[src/rtl/bus_arbiter2_pkg.sv]
// Shared types and constants for the two-requester burst arbiter.
// Holds the FSM state encoding, default data width and beat-counter width.
package bus_arbiter2_pkg;

    localparam int DW_DEF = 8;
    localparam int CNT_W  = 4;

    typedef enum logic [1:0] {
        IDLE = 2'd0,
        OWN0 = 2'd1,
        OWN1 = 2'd2
    } state_e;

    typedef logic [CNT_W-1:0] cnt_t;

endpackage

[src/rtl/bus_arbiter2_if.sv]
// Requester/downstream bundle of the two-requester arbiter.
// master = environment side, slave = arbiter side.
interface bus_arbiter2_if
    import bus_arbiter2_pkg::*;
#(
    parameter int DW = DW_DEF
);

    logic          req0;
    logic [DW-1:0] data0;
    logic          req1;
    logic [DW-1:0] data1;
    logic          gnt0;
    logic          gnt1;
    logic          sel;
    logic [DW-1:0] out_data;
    logic          out_valid;
    logic          out_ready;

    modport master (
        output req0, data0, req1, data1, out_ready,
        input  gnt0, gnt1, sel, out_data, out_valid
    );

    modport slave (
        input  req0, data0, req1, data1, out_ready,
        output gnt0, gnt1, sel, out_data, out_valid
    );

endinterface

[src/rtl/mux2to1.sv]
// Plain 2:1 data multiplexer, 8 bits wide by default.
module mux2to1 #(
    parameter int W = 8
) (
    input  logic [W-1:0] in0,
    input  logic [W-1:0] in1,
    input  logic         sel0,
    output logic [W-1:0] y
);

    assign y = sel0 ? in1 : in0;

endmodule

[src/rtl/bus_arbiter2.sv]
// Two-requester burst arbiter: registered grants, bounded bursts,
// alternation on ties and at burst end, combinational data mux.
module bus_arbiter2
    import bus_arbiter2_pkg::*;
#(
    parameter int MAX_BURST = 4,
    parameter int DW        = DW_DEF
) (
    input logic           clk,
    input logic           rst,
    bus_arbiter2_if.slave bus
);

    localparam cnt_t LAST_BEAT = cnt_t'(MAX_BURST - 1);

    state_e state_q, state_d;
    cnt_t   cnt_q, cnt_d;
    logic   last_q, last_d;
    logic   sel_q, sel_d;

    logic gnt0_s, gnt1_s, valid_s, xfer_s;

    always_ff @(posedge clk) begin
        if (rst) begin
            state_q <= IDLE;
            cnt_q   <= '0;
            last_q  <= 1'b1;
            sel_q   <= 1'b0;
        end else begin
            state_q <= state_d;
            cnt_q   <= cnt_d;
            last_q  <= last_d;
            sel_q   <= sel_d;
        end
    end

    assign xfer_s = valid_s & bus.out_ready;

    always_comb begin
        state_d = state_q;
        cnt_d   = cnt_q;
        last_d  = last_q;
        sel_d   = sel_q;
        unique case (state_q)
            IDLE: begin
                if (bus.req0 && bus.req1) begin
                    state_d = last_q ? OWN0 : OWN1;
                end else if (bus.req0) begin
                    state_d = OWN0;
                end else if (bus.req1) begin
                    state_d = OWN1;
                end
            end
            OWN0: begin
                if (!bus.req0) begin
                    state_d = bus.req1 ? OWN1 : IDLE;
                end else if (xfer_s) begin
                    if (cnt_q == LAST_BEAT) begin
                        if (bus.req1) state_d = OWN1;
                        else          cnt_d   = '0;
                    end else begin
                        cnt_d = cnt_q + cnt_t'(1);
                    end
                end
            end
            OWN1: begin
                if (!bus.req1) begin
                    state_d = bus.req0 ? OWN0 : IDLE;
                end else if (xfer_s) begin
                    if (cnt_q == LAST_BEAT) begin
                        if (bus.req0) state_d = OWN0;
                        else          cnt_d   = '0;
                    end else begin
                        cnt_d = cnt_q + cnt_t'(1);
                    end
                end
            end
            default: state_d = IDLE;
        endcase
        if (state_d != state_q) cnt_d = '0;
        // IDLE keeps the previous select and owner history
        if (state_d == OWN0) begin
            sel_d  = 1'b0;
            last_d = 1'b0;
        end else if (state_d == OWN1) begin
            sel_d  = 1'b1;
            last_d = 1'b1;
        end
    end

    always_comb begin
        gnt0_s  = (state_q == OWN0);
        gnt1_s  = (state_q == OWN1);
        valid_s = (gnt0_s & bus.req0) | (gnt1_s & bus.req1);
    end

    assign bus.gnt0      = gnt0_s;
    assign bus.gnt1      = gnt1_s;
    assign bus.sel       = sel_q;
    assign bus.out_valid = valid_s;

    mux2to1 #(
        .W(DW)
    ) u_mux (
        .in0 (bus.data0),
        .in1 (bus.data1),
        .sel0(sel_q),
        .y   (bus.out_data)
    );

endmodule
[src/flat_wrapper.sv]
// flat-port wrapper written by rule: the top's interface ports become plain ports
module bus_arbiter2_flat import bus_arbiter2_pkg::*;
#(
    parameter int MAX_BURST = 4,
    parameter int DW        = DW_DEF
)
  (clk, rst, bus_req0, bus_data0, bus_req1, bus_data1, bus_out_ready, bus_gnt0, bus_gnt1, bus_sel, bus_out_data, bus_out_valid);
  bus_arbiter2_if #(.DW(DW)) bus_i ();
  input logic clk;
  input logic rst;
  input wire logic [$bits(bus_i.req0)-1:0] bus_req0;
  input wire logic [$bits(bus_i.data0)-1:0] bus_data0;
  input wire logic [$bits(bus_i.req1)-1:0] bus_req1;
  input wire logic [$bits(bus_i.data1)-1:0] bus_data1;
  input wire logic [$bits(bus_i.out_ready)-1:0] bus_out_ready;
  output wire logic [$bits(bus_i.gnt0)-1:0] bus_gnt0;
  output wire logic [$bits(bus_i.gnt1)-1:0] bus_gnt1;
  output wire logic [$bits(bus_i.sel)-1:0] bus_sel;
  output wire logic [$bits(bus_i.out_data)-1:0] bus_out_data;
  output wire logic [$bits(bus_i.out_valid)-1:0] bus_out_valid;
  assign bus_i.req0 = bus_req0;
  assign bus_i.data0 = bus_data0;
  assign bus_i.req1 = bus_req1;
  assign bus_i.data1 = bus_data1;
  assign bus_i.out_ready = bus_out_ready;
  assign bus_gnt0 = bus_i.gnt0;
  assign bus_gnt1 = bus_i.gnt1;
  assign bus_sel = bus_i.sel;
  assign bus_out_data = bus_i.out_data;
  assign bus_out_valid = bus_i.out_valid;
  bus_arbiter2 #(.MAX_BURST(MAX_BURST), .DW(DW)) u_core (.clk(clk), .rst(rst), .bus(bus_i));
endmodule
[config.mk]
export PLATFORM = asap7
export DESIGN_NAME = bus_arbiter2_flat
export DESIGN_NICKNAME = d
export VERILOG_FILES = /design/src/rtl/bus_arbiter2_pkg.sv /design/src/rtl/bus_arbiter2_if.sv /design/src/rtl/mux2to1.sv /design/src/rtl/bus_arbiter2.sv /design/src/flat_wrapper.sv
export SDC_FILE = /design/constraint.sdc
export NUM_CORES = 1
export LEC_CHECK = 0
export BUFFER_PORTS_ARGS = -buffer_cell BUFx2_ASAP7_75t_R
export CELL_PAD_IN_SITES_DETAIL_PLACEMENT = 1
export CELL_PAD_IN_SITES_GLOBAL_PLACEMENT = 1
export CORE_AREA = 1 1 6.5 6.1
export CORNER = BC
export CTS_CLUSTER_DIAMETER = 8
export DETAILED_ROUTE_END_ITERATION = 16
export DIE_AREA = 0 0 7.5 7.1
export PLACE_DENSITY = 0.78
export SLEW_MARGIN = 20
export SYNTH_ARGS = -nofsm -noshare
export SYNTH_HDL_FRONTEND = slang
export SYNTH_HIERARCHICAL = 1
export SYNTH_MINIMUM_KEEP_SIZE = 0
export SYNTH_SLANG_ARGS = --single-unit
[constraint.sdc]
# times in ps, capacitances in fF
create_clock -name clk -period 580 [get_ports clk]
set_clock_uncertainty 20 [all_clocks]
set_input_delay 116 -clock clk [delete_from_list [all_inputs] [get_ports clk]]
set_output_delay 116 -clock clk [all_outputs]
set_load 1 [all_outputs]
[asap7_excerpts/config.mk]
# Excerpt of asap7/config.mk
# A value set with ?= is a default, which the design's own settings replace.
export DONT_USE_CELLS          = *x1p*_ASAP7* *xp*_ASAP7*
export DONT_USE_CELLS          += SDF* ICG*
export IO_PLACER_H             ?= M4
export IO_PLACER_V             ?= M5
export PLACE_DENSITY ?= 0.60
export MIN_ROUTING_LAYER       ?= M2
export MIN_CLK_ROUTING_LAYER   ?= M4
export MAX_ROUTING_LAYER       ?= M7
[asap7_excerpts/tech.lef]
# Excerpt of asap7/lef/asap7_tech_1x_201209.lef
LAYER M2
  TYPE ROUTING ;
  DIRECTION HORIZONTAL ;
  WIDTH 0.018 ;
  PITCH 0.045 0.036 ;
END M2
LAYER M3
  TYPE ROUTING ;
  DIRECTION VERTICAL ;
  PITCH 0.036 ;
  WIDTH 0.018 ;
END M3
LAYER M4
  TYPE ROUTING ;
  DIRECTION HORIZONTAL ;
  PITCH 0.048 ;
  WIDTH 0.024 ;
END M4
LAYER M5
  TYPE ROUTING ;
  DIRECTION VERTICAL ;
  PITCH 0.048 ;
  WIDTH 0.024 ;
END M5
LAYER M6
  TYPE ROUTING ;
  DIRECTION HORIZONTAL ;
  PITCH 0.064 ;
  WIDTH 0.032 ;
END M6
LAYER M7
  TYPE ROUTING ;
  DIRECTION VERTICAL ;
  PITCH 0.064 ;
  WIDTH 0.032 ;
  TYPE ROUTING ;
  DIRECTION VERTICAL ;
END M7
# Excerpt of asap7/lef/asap7sc7p5t_28_R_1x_220121a.lef
SITE asap7sc7p5t
  CLASS CORE ;
  SIZE 0.054 BY 0.270 ;
END asap7sc7p5t
[asap7_excerpts/setRC.tcl]
# Excerpt of asap7/setRC.tcl
# Resistance in kohm and capacitance in fF, per um of wire. Final timing uses extracted values instead.
set_layer_rc -layer M2 -resistance 4.62311E-02 -capacitance 1.84542E-01
set_layer_rc -layer M3 -resistance 3.63251E-02 -capacitance 1.53955E-01
set_layer_rc -layer M4 -resistance 2.03083E-02 -capacitance 1.89434E-01
set_layer_rc -layer M5 -resistance 1.93005E-02 -capacitance 1.71593E-01
set_layer_rc -layer M6 -resistance 1.18619E-02 -capacitance 1.76146E-01
set_layer_rc -layer M7 -resistance 1.25311E-02 -capacitance 1.47030E-01
set_wire_rc -signal -resistance 3.23151E-02 -capacitance 1.73323E-01
set_wire_rc -clock -resistance 5.13971E-02 -capacitance 1.44549E-01
[asap7_excerpts/cells.lib]
/* Excerpt of the cell library that the flow read, with its values unchanged. It holds, for a
   selection of cell families, the type with the most instances after synthesis of run 1. It also
   covers part of the worst setup path after synthesis of run 1. Some of that path's arcs have their
   delay table, in full. Further tables are examples, with their first few index points only. Units
   and nominal conditions, the same in each file, are given once. Other cells, attributes and tables
   are omitted. */
/* asap7/lib/NLDM/asap7sc7p5t_AO_RVT_FF_nldm_211120.lib.gz */
library (asap7sc7p5t_AO_RVT_FF_nldm_211120) {
  delay_model : table_lookup;
  capacitive_load_unit (1,ff);
  leakage_power_unit : "1pW";
  time_unit : "1ps";
  voltage_unit : "1V";
  input_threshold_pct_fall : 50;
  input_threshold_pct_rise : 50;
  nom_temperature : 0;
  nom_voltage : 0.77;
  output_threshold_pct_fall : 50;
  output_threshold_pct_rise : 50;
  slew_lower_threshold_pct_fall : 10;
  slew_lower_threshold_pct_rise : 10;
  slew_upper_threshold_pct_fall : 90;
  slew_upper_threshold_pct_rise : 90;
  operating_conditions (PVT_0P77V_0C) {
    process : 1;
    temperature : 0;
    voltage : 0.77;
  }
  cell (AO21x2_ASAP7_75t_R) {
    area : 0.10206;
    leakage_power () {
      value : 117.924;
    }
    pin (Y) {
      direction : output;
      function : "(A1 * A2) + (B)";
      max_capacitance : 92.16;
    }
    pin (A1) {
      direction : input;
      capacitance : 0.619635;
    }
    pin (A2) {
      direction : input;
      capacitance : 0.635558;
    }
    pin (B) {
      direction : input;
      capacitance : 0.635811;
    }
  }
}
/* asap7/lib/NLDM/asap7sc7p5t_INVBUF_RVT_FF_nldm_220122.lib.gz */
library (asap7sc7p5t_INVBUF_RVT_FF_nldm_211120) {
  lu_table_template (delay_template_7x7_x1) {
    variable_1 : input_net_transition;
    variable_2 : total_output_net_capacitance;
  }
  cell (INVx1_ASAP7_75t_R) {
    area : 0.04374;
    leakage_power () {
      value : 32.6162;
    }
    pin (Y) {
      direction : output;
      function : "!A";
      max_capacitance : 46.08;
      timing () {
        related_pin : "A";
        timing_sense : negative_unate;
        timing_type : combinational;
        cell_fall (delay_template_7x7_x1) {
          index_1 ("5, 10, 20, 40, 80, 160, 320");
          index_2 ("0.72, 1.44, 2.88, 5.76, 11.52, 23.04, 46.08");
          values ( \
            "4.69356, 6.37879, 9.72935, 16.3992, 29.7051, 56.2699, 109.458", \
            "5.91043, 7.93671, 11.3697, 17.9746, 31.2557, 57.8164, 110.967", \
            "7.4414, 10.1602, 14.3589, 21.2492, 34.4354, 61.0358, 114.182", \
            "9.35102, 13.0167, 18.6943, 27.2499, 40.9069, 67.4718, 120.526", \
            "11.6061, 16.525, 24.021, 35.6269, 53.035, 80.1167, 133.667", \
            "14.0438, 20.6049, 30.6629, 45.8437, 69.4384, 104.651, 159.314", \
            "15.9662, 24.7547, 38.2493, 58.9832, 90.5531, 137.12, 207.424" \
          );
        }
      }
    }
    pin (A) {
      direction : input;
      capacitance : 0.683716;
    }
  }
}
/* asap7/lib/NLDM/asap7sc7p5t_SIMPLE_RVT_FF_nldm_211120.lib.gz */
library (asap7sc7p5t_SIMPLE_RVT_FF_nldm_250407) {
  lu_table_template (delay_template_7x7) {
    variable_1 : input_net_transition;
    variable_2 : total_output_net_capacitance;
  }
  power_lut_template (power_template_7x7) {
    variable_1 : input_transition_time;
    variable_2 : total_output_net_capacitance;
  }
  cell (AND2x2_ASAP7_75t_R) {
    area : 0.08748;
    cell_leakage_power : 91.3895;
    leakage_power () {
      value : 91.3895;
    }
    pin (Y) {
      direction : output;
      function : "(A * B)";
      max_capacitance : 92.16;
      internal_power () {
        related_pin : "B";
        rise_power (power_template_7x7) {
          index_1 ("5, 10");
          index_2 ("1.44, 2.88, 5.76");
          values ( \
            "0.577474, 0.596758, 0.615319", \
            "0.568742, 0.585598, 0.606037" \
          );
        }
      }
    }
    pin (A) {
      direction : input;
      capacitance : 0.565527;
    }
    pin (B) {
      direction : input;
      capacitance : 0.577011;
    }
  }
  cell (NAND2x1_ASAP7_75t_R) {
    area : 0.08748;
    pin (Y) {
      direction : output;
      function : "(!A) + (!B)";
      max_capacitance : 46.08;
      timing () {
        related_pin : "B";
        timing_sense : negative_unate;
        timing_type : combinational;
        cell_rise (delay_template_7x7) {
          index_1 ("5, 10, 20, 40, 80, 160, 320");
          index_2 ("0.72, 1.44, 2.88, 5.76, 11.52, 23.04, 46.08");
          values ( \
            "6.22961, 8.31209, 12.2772, 19.9626, 35.14, 65.3641, 125.764", \
            "7.80387, 9.91639, 13.8902, 21.6295, 36.8554, 67.1283, 127.512", \
            "10.0462, 12.84, 17.2648, 25.0184, 40.2995, 70.6058, 131.058", \
            "13.3297, 16.99, 22.7989, 31.8865, 47.2529, 77.6117, 138.115", \
            "18.2496, 23.0692, 30.6842, 42.7136, 61.0688, 91.7357, 152.261", \
            "25.8527, 32.0535, 42.1948, 58.0262, 82.2779, 119.461, 180.477", \
            "38.1517, 46.3585, 59.5284, 80.5217, 112.785, 161.697, 236.168" \
          );
        }
      }
    }
    pin (A) {
      direction : input;
      capacitance : 1.07898;
    }
    pin (B) {
      direction : input;
      capacitance : 1.08055;
    }
  }
  cell (OR3x2_ASAP7_75t_R) {
    area : 0.10206;
    pin (Y) {
      direction : output;
      function : "(A) + (B) + (C)";
      max_capacitance : 92.16;
      timing () {
        related_pin : "B";
        timing_sense : positive_unate;
        timing_type : combinational;
        cell_fall (delay_template_7x7) {
          index_1 ("5, 10, 20, 40, 80, 160, 320");
          index_2 ("1.44, 2.88, 5.76, 11.52, 23.04, 46.08, 92.16");
          values ( \
            "23.9023, 26.8267, 31.5432, 39.4717, 53.6361, 80.7003, 134.334", \
            "24.965, 27.8852, 32.607, 40.5387, 54.7085, 81.7863, 135.418", \
            "27.2098, 30.1221, 34.8466, 42.7785, 56.9524, 84.0419, 137.67", \
            "31.377, 34.3458, 39.1263, 47.0778, 61.2802, 88.3873, 141.991", \
            "37.87, 40.9262, 45.8467, 53.9963, 68.4202, 95.6369, 149.232", \
            "48.1023, 51.3454, 56.4928, 64.7899, 79.3269, 106.657, 160.408", \
            "64.4479, 68.0027, 73.5497, 82.2485, 97.0238, 124.364, 178.1" \
          );
        }
      }
    }
    pin (A) {
      direction : input;
      capacitance : 0.654571;
    }
    pin (B) {
      direction : input;
      capacitance : 0.613134;
    }
    pin (C) {
      direction : input;
      capacitance : 0.643408;
    }
  }
}
/* asap7/lib/NLDM/asap7sc7p5t_SEQ_RVT_FF_nldm_220123.lib */
library (asap7sc7p5t_SEQ_RVT_FF_nldm_220123) {
  power_lut_template (passive_power_template_7x1) {
    variable_1 : input_transition_time;
  }
  cell (DFFHQNx1_ASAP7_75t_R) {
    area : 0.2916;
    leakage_power () {
      value : 150.698;
    }
    pin (QN) {
      direction : output;
      function : "IQN";
      max_capacitance : 46.08;
    }
    pin (CLK) {
      direction : input;
      capacitance : 0.52201;
      internal_power () {
        when : "(!D * !QN)";
        fall_power (passive_power_template_7x1) {
          index_1 ("5, 10");
          values ( \
            "0.729938, 0.724046" \
          );
        }
      }
    }
    pin (D) {
      direction : input;
      capacitance : 0.62135;
    }
    ff (IQN,IQNN) {
      clocked_on : "CLK";
      next_state : "!D";
    }
  }
}
## Yosys cells after proc, flatten, opt, wreduce, memory -nomap -nowiden

Index checks and enable logic that the tools add are counted.

- Register bits after elaboration: 8
- Input bits: 21
- Output and inout port bits: 12
- Word-level logic and storage cells: 54

- Add/subtract/negate cells: 1
- Eq/ne operators: 12
- Mux-type cells: 26
- Bitwise logic cells: 4
- Reductions and logical operators: 7

Operator list:

| operator | count |
|---|---|
| 2-to-1 mux 4 bit | 8 |
| 2-to-1 mux 2 bit | 12 |
| 2-to-1 mux 8 bit | 1 |
| one-hot mux 4 bit (2 select lines) | 1 |
| AND reduction 7 bit | 1 |
| != test 3 bit, second input constant | 2 |
| one-hot mux 2 bit (3 select lines) | 1 |
| adder 4 x 1 -> 4 bit, second input constant | 1 |
| equality test 2 x 1 -> 1 bit, second input constant | 2 |
| equality test 2 bit, second input constant | 2 |
| equality test 4 x 2 -> 1 bit, second input constant | 1 |
| != test 2 x 1 -> 1 bit, second input constant | 2 |
| != test 2 bit, second input constant | 2 |
| nonzero test 2 bit | 2 |
| OR reduction 2 bit | 2 |
| bitwise AND 1 bit | 3 |
| 2-to-1 mux 1 bit | 3 |
| logical NOT 2 bit | 1 |
| != test 2 bit | 1 |
| logical AND 1 bit | 1 |
| OR 1 bit | 1 |

## Longest topological paths before layout

Gate-level depths: netlist of run 1.

- Depth in word-level cells: 10
- Gate-level depth with buffers: 6
- Depth with buffers taken out: 6

## Hierarchy

The synthesis of run 1 kept the hierarchy.

Modules (own cells, without submodules):

| module | instances | cells each | area an instance (um^2) | sequential area each (um^2) |
|---|---|---|---|---|
| bus_arbiter2 | 1 | 63 | 7.786 | 2.333 |
| mux2to1 | 1 | 17 | 1.575 | 0.000 |

## Least setup slack after synthesis of run 1

No wires, ideal clock.

- Path type: input to output
- From: in bus_req1
- To: out bus_out_valid
- Arrival: 159.6 ps
- Data required time: 444.0 ps
- Setup slack: 284.4 ps
- Cell stages on the path: 3
- Cell sequence: INVx1 -> OR3x2 -> NAND2x1

- Word-level cells in the longest chain between the ends: 2

RTL lines:

| element | RTL line | text |
|---|---|---|
| start, declared | flat_wrapper.sv:13 | `input wire logic [$bits(bus_i.req1)-1:0] bus_req1;` |
| bitwise AND 1 bit | bus_arbiter2.sv:94 | `valid_s = (gnt0_s & bus.req0) \| (gnt1_s & bus.req1);` |
| OR 1 bit | bus_arbiter2.sv:94 |  |
| end, declared | flat_wrapper.sv:20 | `output wire logic [$bits(bus_i.out_valid)-1:0] bus_out_valid;` |

Every way passes these cells.

## Worst setup path in the final report of run 1

Ends and elaborated chain as after synthesis.

## The excerpt's cells in the synthesized netlist of run 1

Cells by type:

| cell type | count | total area (um^2) |
|---|---|---|
| AND2x2 | 11 | 0.962 |
| INVx1 | 10 | 0.437 |
| DFFHQNx1 | 8 | 2.333 |
| AO21x2 | 8 | 0.816 |
| NAND2x1 | 6 | 0.525 |
| OR3x2 | 1 | 0.102 |
| types not in the excerpt (22) | 36 | 4.184 |
| total | 80 | 9.360 |

## Cell delays on the worst setup path before layout of run 1

No wires, ideal clock.

- Path type: input to output
- Input arrival: 116.0 ps

Arcs:

| cell type | arc | edges | input slew (ps) | fanout | output load (fF) | cell delay (ps) | output arrival (ps) |
|---|---|---|---|---|---|---|---|
| INVx1 | A->Y | rise->fall | 0.0 | 2 | 1.23 | 4.4 | 120.4 |
| OR3x2 | B->Y | fall->fall | 6.6 | 3 | 3.94 | 28.9 | 149.3 |
| NAND2x1 | B->Y | fall->rise | 16.8 | 1 | 1.00 | 10.3 | 159.6 |

- Arrival: 159.6 ps
- Data required time: 444.0 ps
- Setup slack: 284.4 ps

==> results of run 1 <==
==> routing by layer <==
metal,wire length (um),part of all wire,global-route usage,vias to the layer above
M7,0,0,0,-
M5,21,0.095,0.0218,0
M3,113,0.51,0.120,44
M4,15,0.068,0.0291,32
M6,0,0,0,0
M2,70,0.32,0.0853,421
M1,-,-,-,347
==> final timing paths <==
check | end | startpoint
setup reg to reg | u_core/cnt_q[1]$_SDFFE_PP0P_ | u_core/state_q[0]$_SDFF_PP0_
hold / removal | u_core/bus.sel$_SDFFE_PP0P_ | u_core/bus.sel$_SDFFE_PP0P_
hold reg to reg | u_core/bus.sel$_SDFFE_PP0P_ | u_core/bus.sel$_SDFFE_PP0P_
setup / recovery | bus_out_valid | bus_req1
==> metrics by stage <==
stage	total power [mW]	instances	instance area (um^2)	hold WS, ps	utilization
after floorplan	0.0377	80	9.36	18.8	-
after global placement	0.0462	148	12.7	20.4	0.481
after detailed placement	0.0464	148	12.7	20.5	0.481
after CTS	0.0602	151	13.0	21.4	0.489
after global routing	0.0619	151	13.0	23.0	0.489
final	0.0596	151	13.0	21.0	0.489
==> critical path, delay by kind of cell <==
| kind | cells | cell delay, ps |
|---|---|---|
| AND/OR/NAND/NOR | 2 | 40 |
| buffers and inverters | 3 | 40 |
==> area by class of cell <==
cell class / instances / share of cell area
well taps: 36 / 0.0810
flip-flops and latches: 8 / 0.180
repair buffers: 32 / 0.180
inverters: 12 / 0.0427
clock buffers: 3 / 0.0169
multi-input cells: 60 / 0.499
==> cell families after synthesis <==
| kind of cell | Yosys count | share of synthesized area |
|---|---|---|
| compound gates | 23 | 0.290 |
| xor+xnor | 2 | 0.0343 |
| simple gates | 35 | 0.368 |
| buf+inv | 12 | 0.0592 |
| flops | 8 | 0.249 |
==> where the power goes <==
group / switching (mW) / internal, mW / leakage, nW
sequential: 0.00160 / 0.0223 / 1.28
combinational: 0.00965 / 0.0121 / 6.15
clock: 0.00700 / 0.00693 / 0.130
==> registers in the layout, indices dropped and copies added, names as in the netlist <==
register        flops
u_core/cnt_q        4
u_core/state_q      2
u_core/bus.sel      1
u_core/last_q       1
==> synth_stat cells (2+ instances only) <==
cell       n  area [um^2]
AND2x2    11        0.962
INVx1     10        0.437
AO21x2     8        0.816
DFFHQNx1   8         2.33
NAND2x1    6        0.525
AO21x1     4        0.350
AND3x1     3        0.262
AND4x2     3        0.350
AND2x4     2        0.292
AOI211x1   2        0.350
AOI21x1    2        0.233
INVx2      2        0.117
NOR2x1     2        0.175
NOR2x2     2        0.292
XNOR2x2    2        0.321
==> metrics.txt, run 1 <==
status=complete, no violations; Final Hold Vio Count=0; Yosys Warn Count=34; WP data required=444 ps; root buffer cell=BUFx2; die width=7.50 um; Setup CP Type=primary input to output port; total track usage=0.0527; area grow syn2layout=38.5%; WL/cell=1.46 um; DRC Markers=0; gpl congestion=0.470; Routed Antenna Nets=0; Die ar.=53.3 um^2; Reg2Reg Setup Slack=366 ps; post-synth design cell area=9.36 um^2; Place WS=248 ps; largest net degree at the start of global routing=11; Setup Buffers After CTS=0; vias per cell=5.59; Slew headroom=0.845; NumNets Final=138; vias in the first global route=932; Final Cycle Share=0.574; worst vdd ir=2.21 mV; Worst Setup Start Kind=primary input; Pleak=7.56 nW; Synthesized Nets=101; Post-CTS Hold Buffers=0; grt ovf=0; syn avg cell area=0.117 um^2; setup ws final=247 ps; PwrDens=4600 mW/mm^2; Worst Path Max Fanout=5; I/O pin count=33; most common cell after layout, fill and taps aside=BUFx2; Pre-antenna DRT Iters=3; Unique masters post-synth=28; commonest non-fill, non-tap cells in the layout=35 x BUFx2, 11 x AND2x2, 10 x INVx1; Crit. End Element=output port; sequential element share of the synthesized area=0.249; min-delay worst type=flip-flop to flip-flop; Main synth FF type=DFFHQNx1; worst-margin pin slew=49.6 ps; share of layout cells above drive strength 1=0.617; number of CTS-inserted buffers=3; clk slew on worst S/H paths=12 ps; critical path arrival=197 ps; Clock Latency Late Sink=27 ps; Filler Cell Count=209; Tmin final=333 ps; Initial Utilization=0.353; Multi-input gate area=6.47 um^2; core area=26.5 um^2; Rows=18; DR vias=844; hpwl dp=198 um; crit path max-delay cell type=OR3x2; first-pass GRT wire length=363 um; Die H=7.10 um; R2R cell count=6; Reg area=2.33 um^2; Post-Route WL=221 um; TritonCTS clock tree=built; clock sink total=8; antenna cells=0; # port buffers=32; most frequent CP cell=BUFx2; setup TNS=0 ps; DRT iter0 DRCs=14; Longest Clk Path Bufs=2; # setup viols final=0; CP max stage delay=30 ps; Hold Path Depth=1; register bit total from synthesis=8; Async S/R FF share, synth=0; max cap viols=0; unrepaired setup endpoints after global routing=false; H-tree Lvls=1; FMAX=3010 MHz; Gate Count Post-Synth=80; crit path cell chain=BUFx2, INVx1, OR3x2, NAND2x1, BUFx2; Final Slew Violations=0; post_cts resized=0
(Power assumes the default switching activity.)
==> inputs of run 2 (changes only) <==
Settings changed: CORE_AREA 1 1 6.5 6.1 to 1 1 6.7 6.3, DIE_AREA 0 0 7.5 7.1 to 0 0 7.7 7.3, PLACE_DENSITY 0.78 to 0.73.
Clock period 580 ps to 340 ps, I/O delays scaled along.
==> run 2 against run 1 <==
  * Global-route usage shrank 0.11 points
  * Combinational power up 70%
  * Wire length fell by 2.3%
  * Total power is 70% higher
  * Count of clock-buffer cells in the layout did not move
  * First-iteration DRC count increased by 57%
  * Critical endpoint unchanged
==> metrics.txt, run 2 (same netlist as run 1, synthesis figures left out) <==
area grow syn2layout=39.1% (was 38.5%); root buffer cell=BUFx2 (unchanged); I/O pin count=33 (unchanged); worst vdd ir=3.08 mV (was 2.21 mV); PwrDens=7780 mW/mm^2 (was 4600 mW/mm^2); commonest non-fill, non-tap cells in the layout=35 x BUFx2, 11 x AND2x2, 10 x INVx1 (unchanged); setup ws final=99.6 ps (was 247 ps); crit path max-delay cell type=DFFHQNx1 (was OR3x2); Final Instance Area=13.0 um^2 (about the same); worst-margin pin slew=47.9 ps (was 49.6 ps); Reg2Reg Setup Slack=130 ps (was 366 ps); Longest Clk Path Bufs=2 (unchanged); Rows=19 (was 18); clk slew on worst S/H paths=11 ps (was 12 ps); # setup viols final=0 (unchanged); Final Slew Violations=0 (unchanged); antenna cells=0 (unchanged); TritonCTS clock tree=built (unchanged); Worst Path Max Fanout=8 (was 5); Place WS=94.0 ps (was 248 ps); placed cell areas=12.8 um^2 (was 12.7 um^2); Critical path origin=u_core/state_q[0]$_SDFF_PP0_ (was bus_req1); core area=29.1 um^2 (was 26.5 um^2); Die H=7.30 um (was 7.10 um); Tmin final=240 ps; max reg flops=4 (unchanged); NumNets Final=138 (unchanged); vias per cell=5.52 (was 5.59); Post-Route WL=216 um (was 221 um); r2r endpoint=u_core/cnt_q[1]$_SDFFE_PP0P_ (unchanged); Placed Cells=150 (was 148); Crit. End Element=output port (unchanged); Pre-antenna DRT Iters=2 (was 3); WL/cell=1.41 um (was 1.46 um); Slew headroom=0.850 (was 0.845); CP endpoint=bus_out_valid (unchanged); gpl congestion=0.474 (was 0.470); setup TNS=0 ps (unchanged); Initial Utilization=0.322 (was 0.353); Setup Buffers After CTS=0 (unchanged); status=complete, no violations (unchanged); DRT iter0 DRCs=22 (was 14); WP data required=252 ps (was 444 ps); Final Cycle Share=0.707; first-pass GRT wire length=360 um (was 363 um); CP max stage delay=55 ps (was 30 ps); # port buffers=32 (unchanged); H-tree Lvls=1 (unchanged); Post-CTS Hold Buffers=0 (unchanged); unrepaired setup endpoints after global routing=false (unchanged); critical path arrival=152 ps (was 197 ps); most common cell after layout, fill and taps aside=BUFx2 (unchanged); crit path cell chain=INVx2, OR3x2, NAND2x1, BUFx2 (was BUFx2, INVx1, OR3x2, NAND2x1, BUFx2); share of layout cells above drive strength 1=0.617 (unchanged); final std cells w/o fill=153 (was 151); Final Hold Vio Count=0 (unchanged); R2R Path Start=u_core/state_q[1]$_SDFF_PP0_ (was u_core/state_q[0]$_SDFF_PP0_); Top reg by flops=u_core/cnt_q (unchanged); vias in the first global route=914 (was 932); Filler Cell Count=213 (was 209); clock sink total=8 (unchanged); hpwl dp=194 um (was 198 um); Pleak=7.56 nW (unchanged); largest net degree at the start of global routing=11 (unchanged); Die ar.=56.2 um^2 (was 53.3 um^2); min-delay worst type=flip-flop to flip-flop (unchanged); R2R cell count=6 (unchanged); post_cts resized=0 (unchanged); FMAX=4160 MHz; Clock Latency Late Sink=28 ps (was 27 ps); Setup CP Type=flip-flop to output port (was primary input to output port); grt ovf=0 (unchanged); number of CTS-inserted buffers=3 (unchanged); max cap viols=0 (unchanged); Routed Antenna Nets=0 (unchanged); largest registers=u_core/cnt_q: 4 flops, u_core/state_q: 2 flops (unchanged); Tot Pwr=101 uW (was 59.6 uW); die width=7.70 um (was 7.50 um); DRC Markers=0 (unchanged); total track usage=0.0516 (was 0.0527); Worst Setup Start Kind=flip-flop (was primary input); DR vias=845 (was 844)
==> run 2: final cells by class <==
type	count	area [um^2]	area share
tap	38	1.11	0.0851
sequential	8	2.33	0.179
clock buffer	3	0.219	0.0168
multi-input combinational	60	6.47	0.497
timing repair buffer	32	2.33	0.179
inverter	12	0.554	0.0426
==> run 2: stage by stage <==
step / util / hold slack (ps)
CTS: 0.448 / 21.2
global placement: 0.440 / 21.1
floorplan: - / 18.8
detailed placement: 0.440 / 20.5
global route: 0.448 / 22.2
finish: 0.448 / 20.7
==> run 2: worst min-delay path by stage <==
| stage | depth (start not counted) | to | from | slack, ps |
|---|---|---|---|---|
| CTS | 1 | u_core/bus.sel$_SDFFE_PP0P_ | u_core/bus.sel$_SDFFE_PP0P_ | 21 |
| finish | 1 | u_core/bus.sel$_SDFFE_PP0P_ | u_core/bus.sel$_SDFFE_PP0P_ | 21 |
| floorplan | 1 | u_core/bus.sel$_SDFFE_PP0P_ | u_core/bus.sel$_SDFFE_PP0P_ | 19 |
| global route | 1 | u_core/bus.sel$_SDFFE_PP0P_ | u_core/bus.sel$_SDFFE_PP0P_ | 22 |
| global placement | 1 | u_core/bus.sel$_SDFFE_PP0P_ | u_core/bus.sel$_SDFFE_PP0P_ | 21 |
| detailed placement | 1 | u_core/bus.sel$_SDFFE_PP0P_ | u_core/bus.sel$_SDFFE_PP0P_ | 21 |
==> run 2: layer usage <==
metal,routed length (um),part of all wire,vias to the layer above,GRT usage
M4,20,0.093,30,0.0320
M1,-,-,347,-
M3,102,0.47,53,0.102
M6,0,0,0,0
M7,0,0,-,0
M2,71,0.33,415,0.0918
M5,23,0.11,0,0.0283
==> run 2: power by group <==
group	internal [mW]	switching, mW	leakage [nW]	total (mW)
combinational	0.0206	0.0162	6.15	0.0368
sequential	0.0381	0.00272	1.28	0.0408
clock	0.0118	0.0119	0.130	0.0237
==> run 2: critical path, delay by kind of cell, from the launching register on <==
| family | cells | cell delay (ps) |
|---|---|---|
| buf+inv | 2 | 28 |
| flops | 1 | 55 |
| simple gates | 2 | 41 |
==> inputs of run 3 (changes only) <==
Settings changed: ABC_AREA set to 1, CORE_AREA 1 1 6.7 6.3 to 1 1 7.7 7.2, DIE_AREA 0 0 7.7 7.3 to 0 0 8.7 8.2, PLACE_DENSITY 0.73 to 0.72.
Clock period 340 ps to 220 ps, I/O delays scaled along.
==> run 3 against run 2 <==
  * Wire length rose by 23%
  * Sequential share of layout area fell by 5.6 points
  * Sequential power rose by 59%
  * First-iteration DRC count fell by 77%
  * Register-to-register slack got worse by 120 ps
  * Core utilization rose by 3.5 points
  * Total power rose by 120%
  * Worst setup slack got worse by 90 ps
  * Non-clock buffer count rose by 17
  * Cell count rose by 32%
==> metrics.txt, run 3 <==
most frequent CP cell=NAND2x2; Gate Count Post-Synth=107 (was 80); Die ar.=71.3 um^2 (was 56.2 um^2); Crit. End Element=output port (unchanged); Die H=8.20 um (was 7.30 um); Yosys Warn Count=34 (unchanged); M3 wire length=134 um (was 102 um); Main synth FF type=DFFHQNx1 (unchanged); setup TNS=0 ps (unchanged); max reg flops=4 (unchanged); WP data required=156 ps (was 252 ps); commonest non-fill, non-tap cells in the layout=36 x BUFx2, 20 x NAND2x2, 19 x NAND2x1 (was 35 x BUFx2, 11 x AND2x2, 10 x INVx1); CP max stage delay=41 ps (was 55 ps); Pre-antenna DRT Iters=2 (unchanged); Reg2Reg Setup Slack=11 ps (was 130 ps); Final Hold Vio Count=0 (unchanged); Setup CP Type=flip-flop to output port (unchanged); largest net degree at the start of global routing=11 (unchanged); critical path arrival=146 ps (was 152 ps); Final Cycle Share=0.956; vias per cell=4.95 (was 5.52); Rows=22 (was 19); hold_sp=rst (was u_core/bus.sel$_SDFFE_PP0P_); Tot Pwr=227 uW (was 101 uW); TritonCTS clock tree=built (unchanged); root buffer cell=BUFx2 (unchanged); Initial Utilization=0.348 (was 0.322); r2r endpoint=u_core/cnt_q[1]$_SDFFE_PP0P_ (unchanged); post-synth design cell area=13.7 um^2 (was 9.36 um^2); Unique masters post-synth=23 (was 28); share of the synthesized area in the top cell type=0.191 (was 0.249); unrepaired setup endpoints after global routing=false (unchanged); R2R cell count=10 (was 6); R2R Path Start=u_core/state_q[1]$_SDFF_PP0_ (unchanged); antenna cells=0 (unchanged); # port buffers=32 (unchanged); Synthesized Nets=128 (was 101); number of CTS-inserted buffers=3 (unchanged); Slew headroom=0.797 (was 0.850); FMAX=4750 MHz; largest registers=u_core/cnt_q: 4 flops, u_core/state_q: 2 flops (unchanged); most common cell after layout, fill and taps aside=BUFx2 (unchanged); share of layout cells above drive strength 1=0.576 (was 0.617); Routed Antenna Nets=0 (unchanged); DRC Markers=0 (unchanged); Pleak=13.4 nW (was 7.56 nW); count leader, synth=NAND2x1 (was AND2x2); first-pass GRT wire length=473 um (was 360 um); Worst Hold End=u_core/state_q[1]$_SDFF_PP0_ (was u_core/bus.sel$_SDFFE_PP0P_); worst vdd ir=3.03 mV (was 3.08 mV); Worst Path Max Fanout=10 (was 8); M2 wire length=97 um (was 71 um); register bit total from synthesis=8 (unchanged); clk slew on worst S/H paths=13 ps (was 11 ps); synth top area cells=NAND2x2 19%, DFFHQNx1 17%, NAND2x1 13% (was DFFHQNx1 25%, AND2x2 10%, AO21x2 8.7%); Worst Setup Start Kind=flip-flop (unchanged); max cap viols=0 (unchanged); clock sink total=8 (unchanged); status=complete, no violations (unchanged); WL/cell=1.32 um (was 1.41 um); Hold Path Depth=2 (was 1); Async S/R FF share, synth=0 (unchanged); Post-CTS Hold Buffers=0 (unchanged); crit path cell chain=INVx1, BUFx6f, CKINVDCx16, NAND2x2, NAND2x2, BUFx2 (was INVx2, OR3x2, NAND2x1, BUFx2); vias in the first global route=1102 (was 914); Longest Clk Path Bufs=2 (unchanged); core area=39.5 um^2 (was 29.1 um^2); Filler Cell Count=290 (was 213); Clock Latency Late Sink=28 ps (about the same); M4 wire len=12 um (was 20 um); grt ovf=0 (unchanged); PwrDens=11900 mW/mm^2 (was 7780 mW/mm^2); die width=8.70 um (was 7.70 um); I/O pin count=33 (unchanged); DR vias=999 (was 845); Tmin final=210 ps; min-delay worst type=primary input to flip-flop (was flip-flop to flip-flop); DRT iter0 DRCs=5 (was 22); Final Slew Violations=0 (unchanged); Synth top cells by count=21 x NAND2x1, 18 x NAND2x2, 10 x INVx1, 9 x NOR2x1, 8 x DFFHQNx1 (was 11 x AND2x2, 10 x INVx1, 8 x AO21x2, 8 x DFFHQNx1, 6 x NAND2x1); gpl congestion=0.500 (was 0.474); Synth area leader=NAND2x2 (was DFFHQNx1); syn avg cell area=0.128 um^2 (was 0.117 um^2); Top reg by flops=u_core/cnt_q (unchanged); NumNets Final=180 (was 138); hpwl dp=237 um (was 194 um); # setup viols final=0 (unchanged); sequential element share of the synthesized area=0.170 (was 0.249); total track usage=0.0515 (was 0.0516); Post-Route WL=266 um (was 216 um); area grow syn2layout=38.8% (was 39.1%); worst-margin pin slew=64.9 ps (was 47.9 ps); H-tree Lvls=1 (unchanged); crit path max-delay cell type=DFFHQNx1 (unchanged)
run 3: cell count changes after synthesis, moves of 3 or more:
cell and change:
AO21x1 -3, AND2x2 -7, NOR3x1 +5, NOR2x1 +7
NAND2x1 +15, NAND2x2 +18, AO21x2 -8, AND4x2 -3
OAI21x1 +4
run 3: area by class of cell:
| class | count | area, um^2 | area share |
|---|---|---|---|
| multi-input cells | 83 | 10.0 | 0.525 |
| repair buffers | 49 | 3.99 | 0.210 |
| clock buffers | 4 | 0.292 | 0.0153 |
| flip-flops and latches | 8 | 2.35 | 0.123 |
| inverters | 14 | 1.12 | 0.0590 |
| well taps | 44 | 1.28 | 0.0674 |
run 3: logic make-up after synthesis:
family | count (synthesis) | share of synthesized area
XOR/XNOR | 2 | 0.0234
buffers and inverters | 16 | 0.109
flip-flops | 8 | 0.170
AO/OA/AOI/OAI | 13 | 0.112
AND/OR/NAND/NOR | 68 | 0.586
run 3: critical path, delay by kind of cell, from the launching register on:
| family | cells | cell delay, ps |
|---|---|---|
| buf+inv | 4 | 57 |
| flops | 1 | 41 |
| simple gates | 2 | 16 |
run 3: power by group:
group | leakage, nW | internal, mW | total (mW) | switching [mW]
registers | 1.33 | 0.0613 | 0.0649 | 0.00355
clock network | 0.174 | 0.0240 | 0.0435 | 0.0195
logic | 11.9 | 0.0524 | 0.119 | 0.0663
total | 13.4 | 0.138 | 0.227 | 0.0893
run 3: worst max-delay path by stage:
stage	from	to	slack, ps	cells after the start
final	u_core/bus.sel$_SDFFE_PP0P_	bus_out_data[5]	10	6
after CTS	u_core/state_q[1]$_SDFF_PP0_	u_core/cnt_q[2]$_SDFFE_PP0P_	2	9
after floorplan	u_core/state_q[1]$_SDFF_PP0_	u_core/cnt_q[0]$_SDFFE_PP0P_	0.9	9
after global routing	u_core/state_q[1]$_SDFF_PP0_	u_core/cnt_q[1]$_SDFFE_PP0P_	1	10
after global placement	u_core/state_q[1]$_SDFF_PP0_	u_core/cnt_q[3]$_SDFFE_PP0P_	3	9
after detailed placement	u_core/state_q[1]$_SDFF_PP0_	u_core/cnt_q[2]$_SDFFE_PP0P_	1	9
run 3: routing by layer:
metal / up-vias / part of all wire / track usage
M6: 0 / 0 / 0
M7: - / 0 / 0
M5: 0 / 0.083 / 0.0256
M2: 491 / 0.36 / 0.105
M4: 32 / 0.045 / 0.0211
M1: 433 / - / -
M3: 43 / 0.50 / 0.101
run 3: repair_timing:
item,in CTS,in global routing
resized for setup,1,3
pin swaps,1,3
setup buffers,2,5
endpoints found under the setup margin,4,4
run 3: stage by stage:
stage | cells | cell area [um^2] | setup WS [ps] | hold slack, ps | utilization
2_1_floorplan | 107 | 13.7 | 0.937 | 21.9 | -
3_3_place_gp | 191 | 17.9 | 2.65 | 25.3 | 0.455
3_5_place_dp | 191 | 17.9 | 1.46 | 25.2 | 0.455
4_1_cts | 197 | 18.4 | 1.65 | 7.30 | 0.467
5_1_grt | 202 | 19.0 | 1.16 | 6.15 | 0.483
6_report | 202 | 19.0 | 9.60 | 7.18 | 0.483
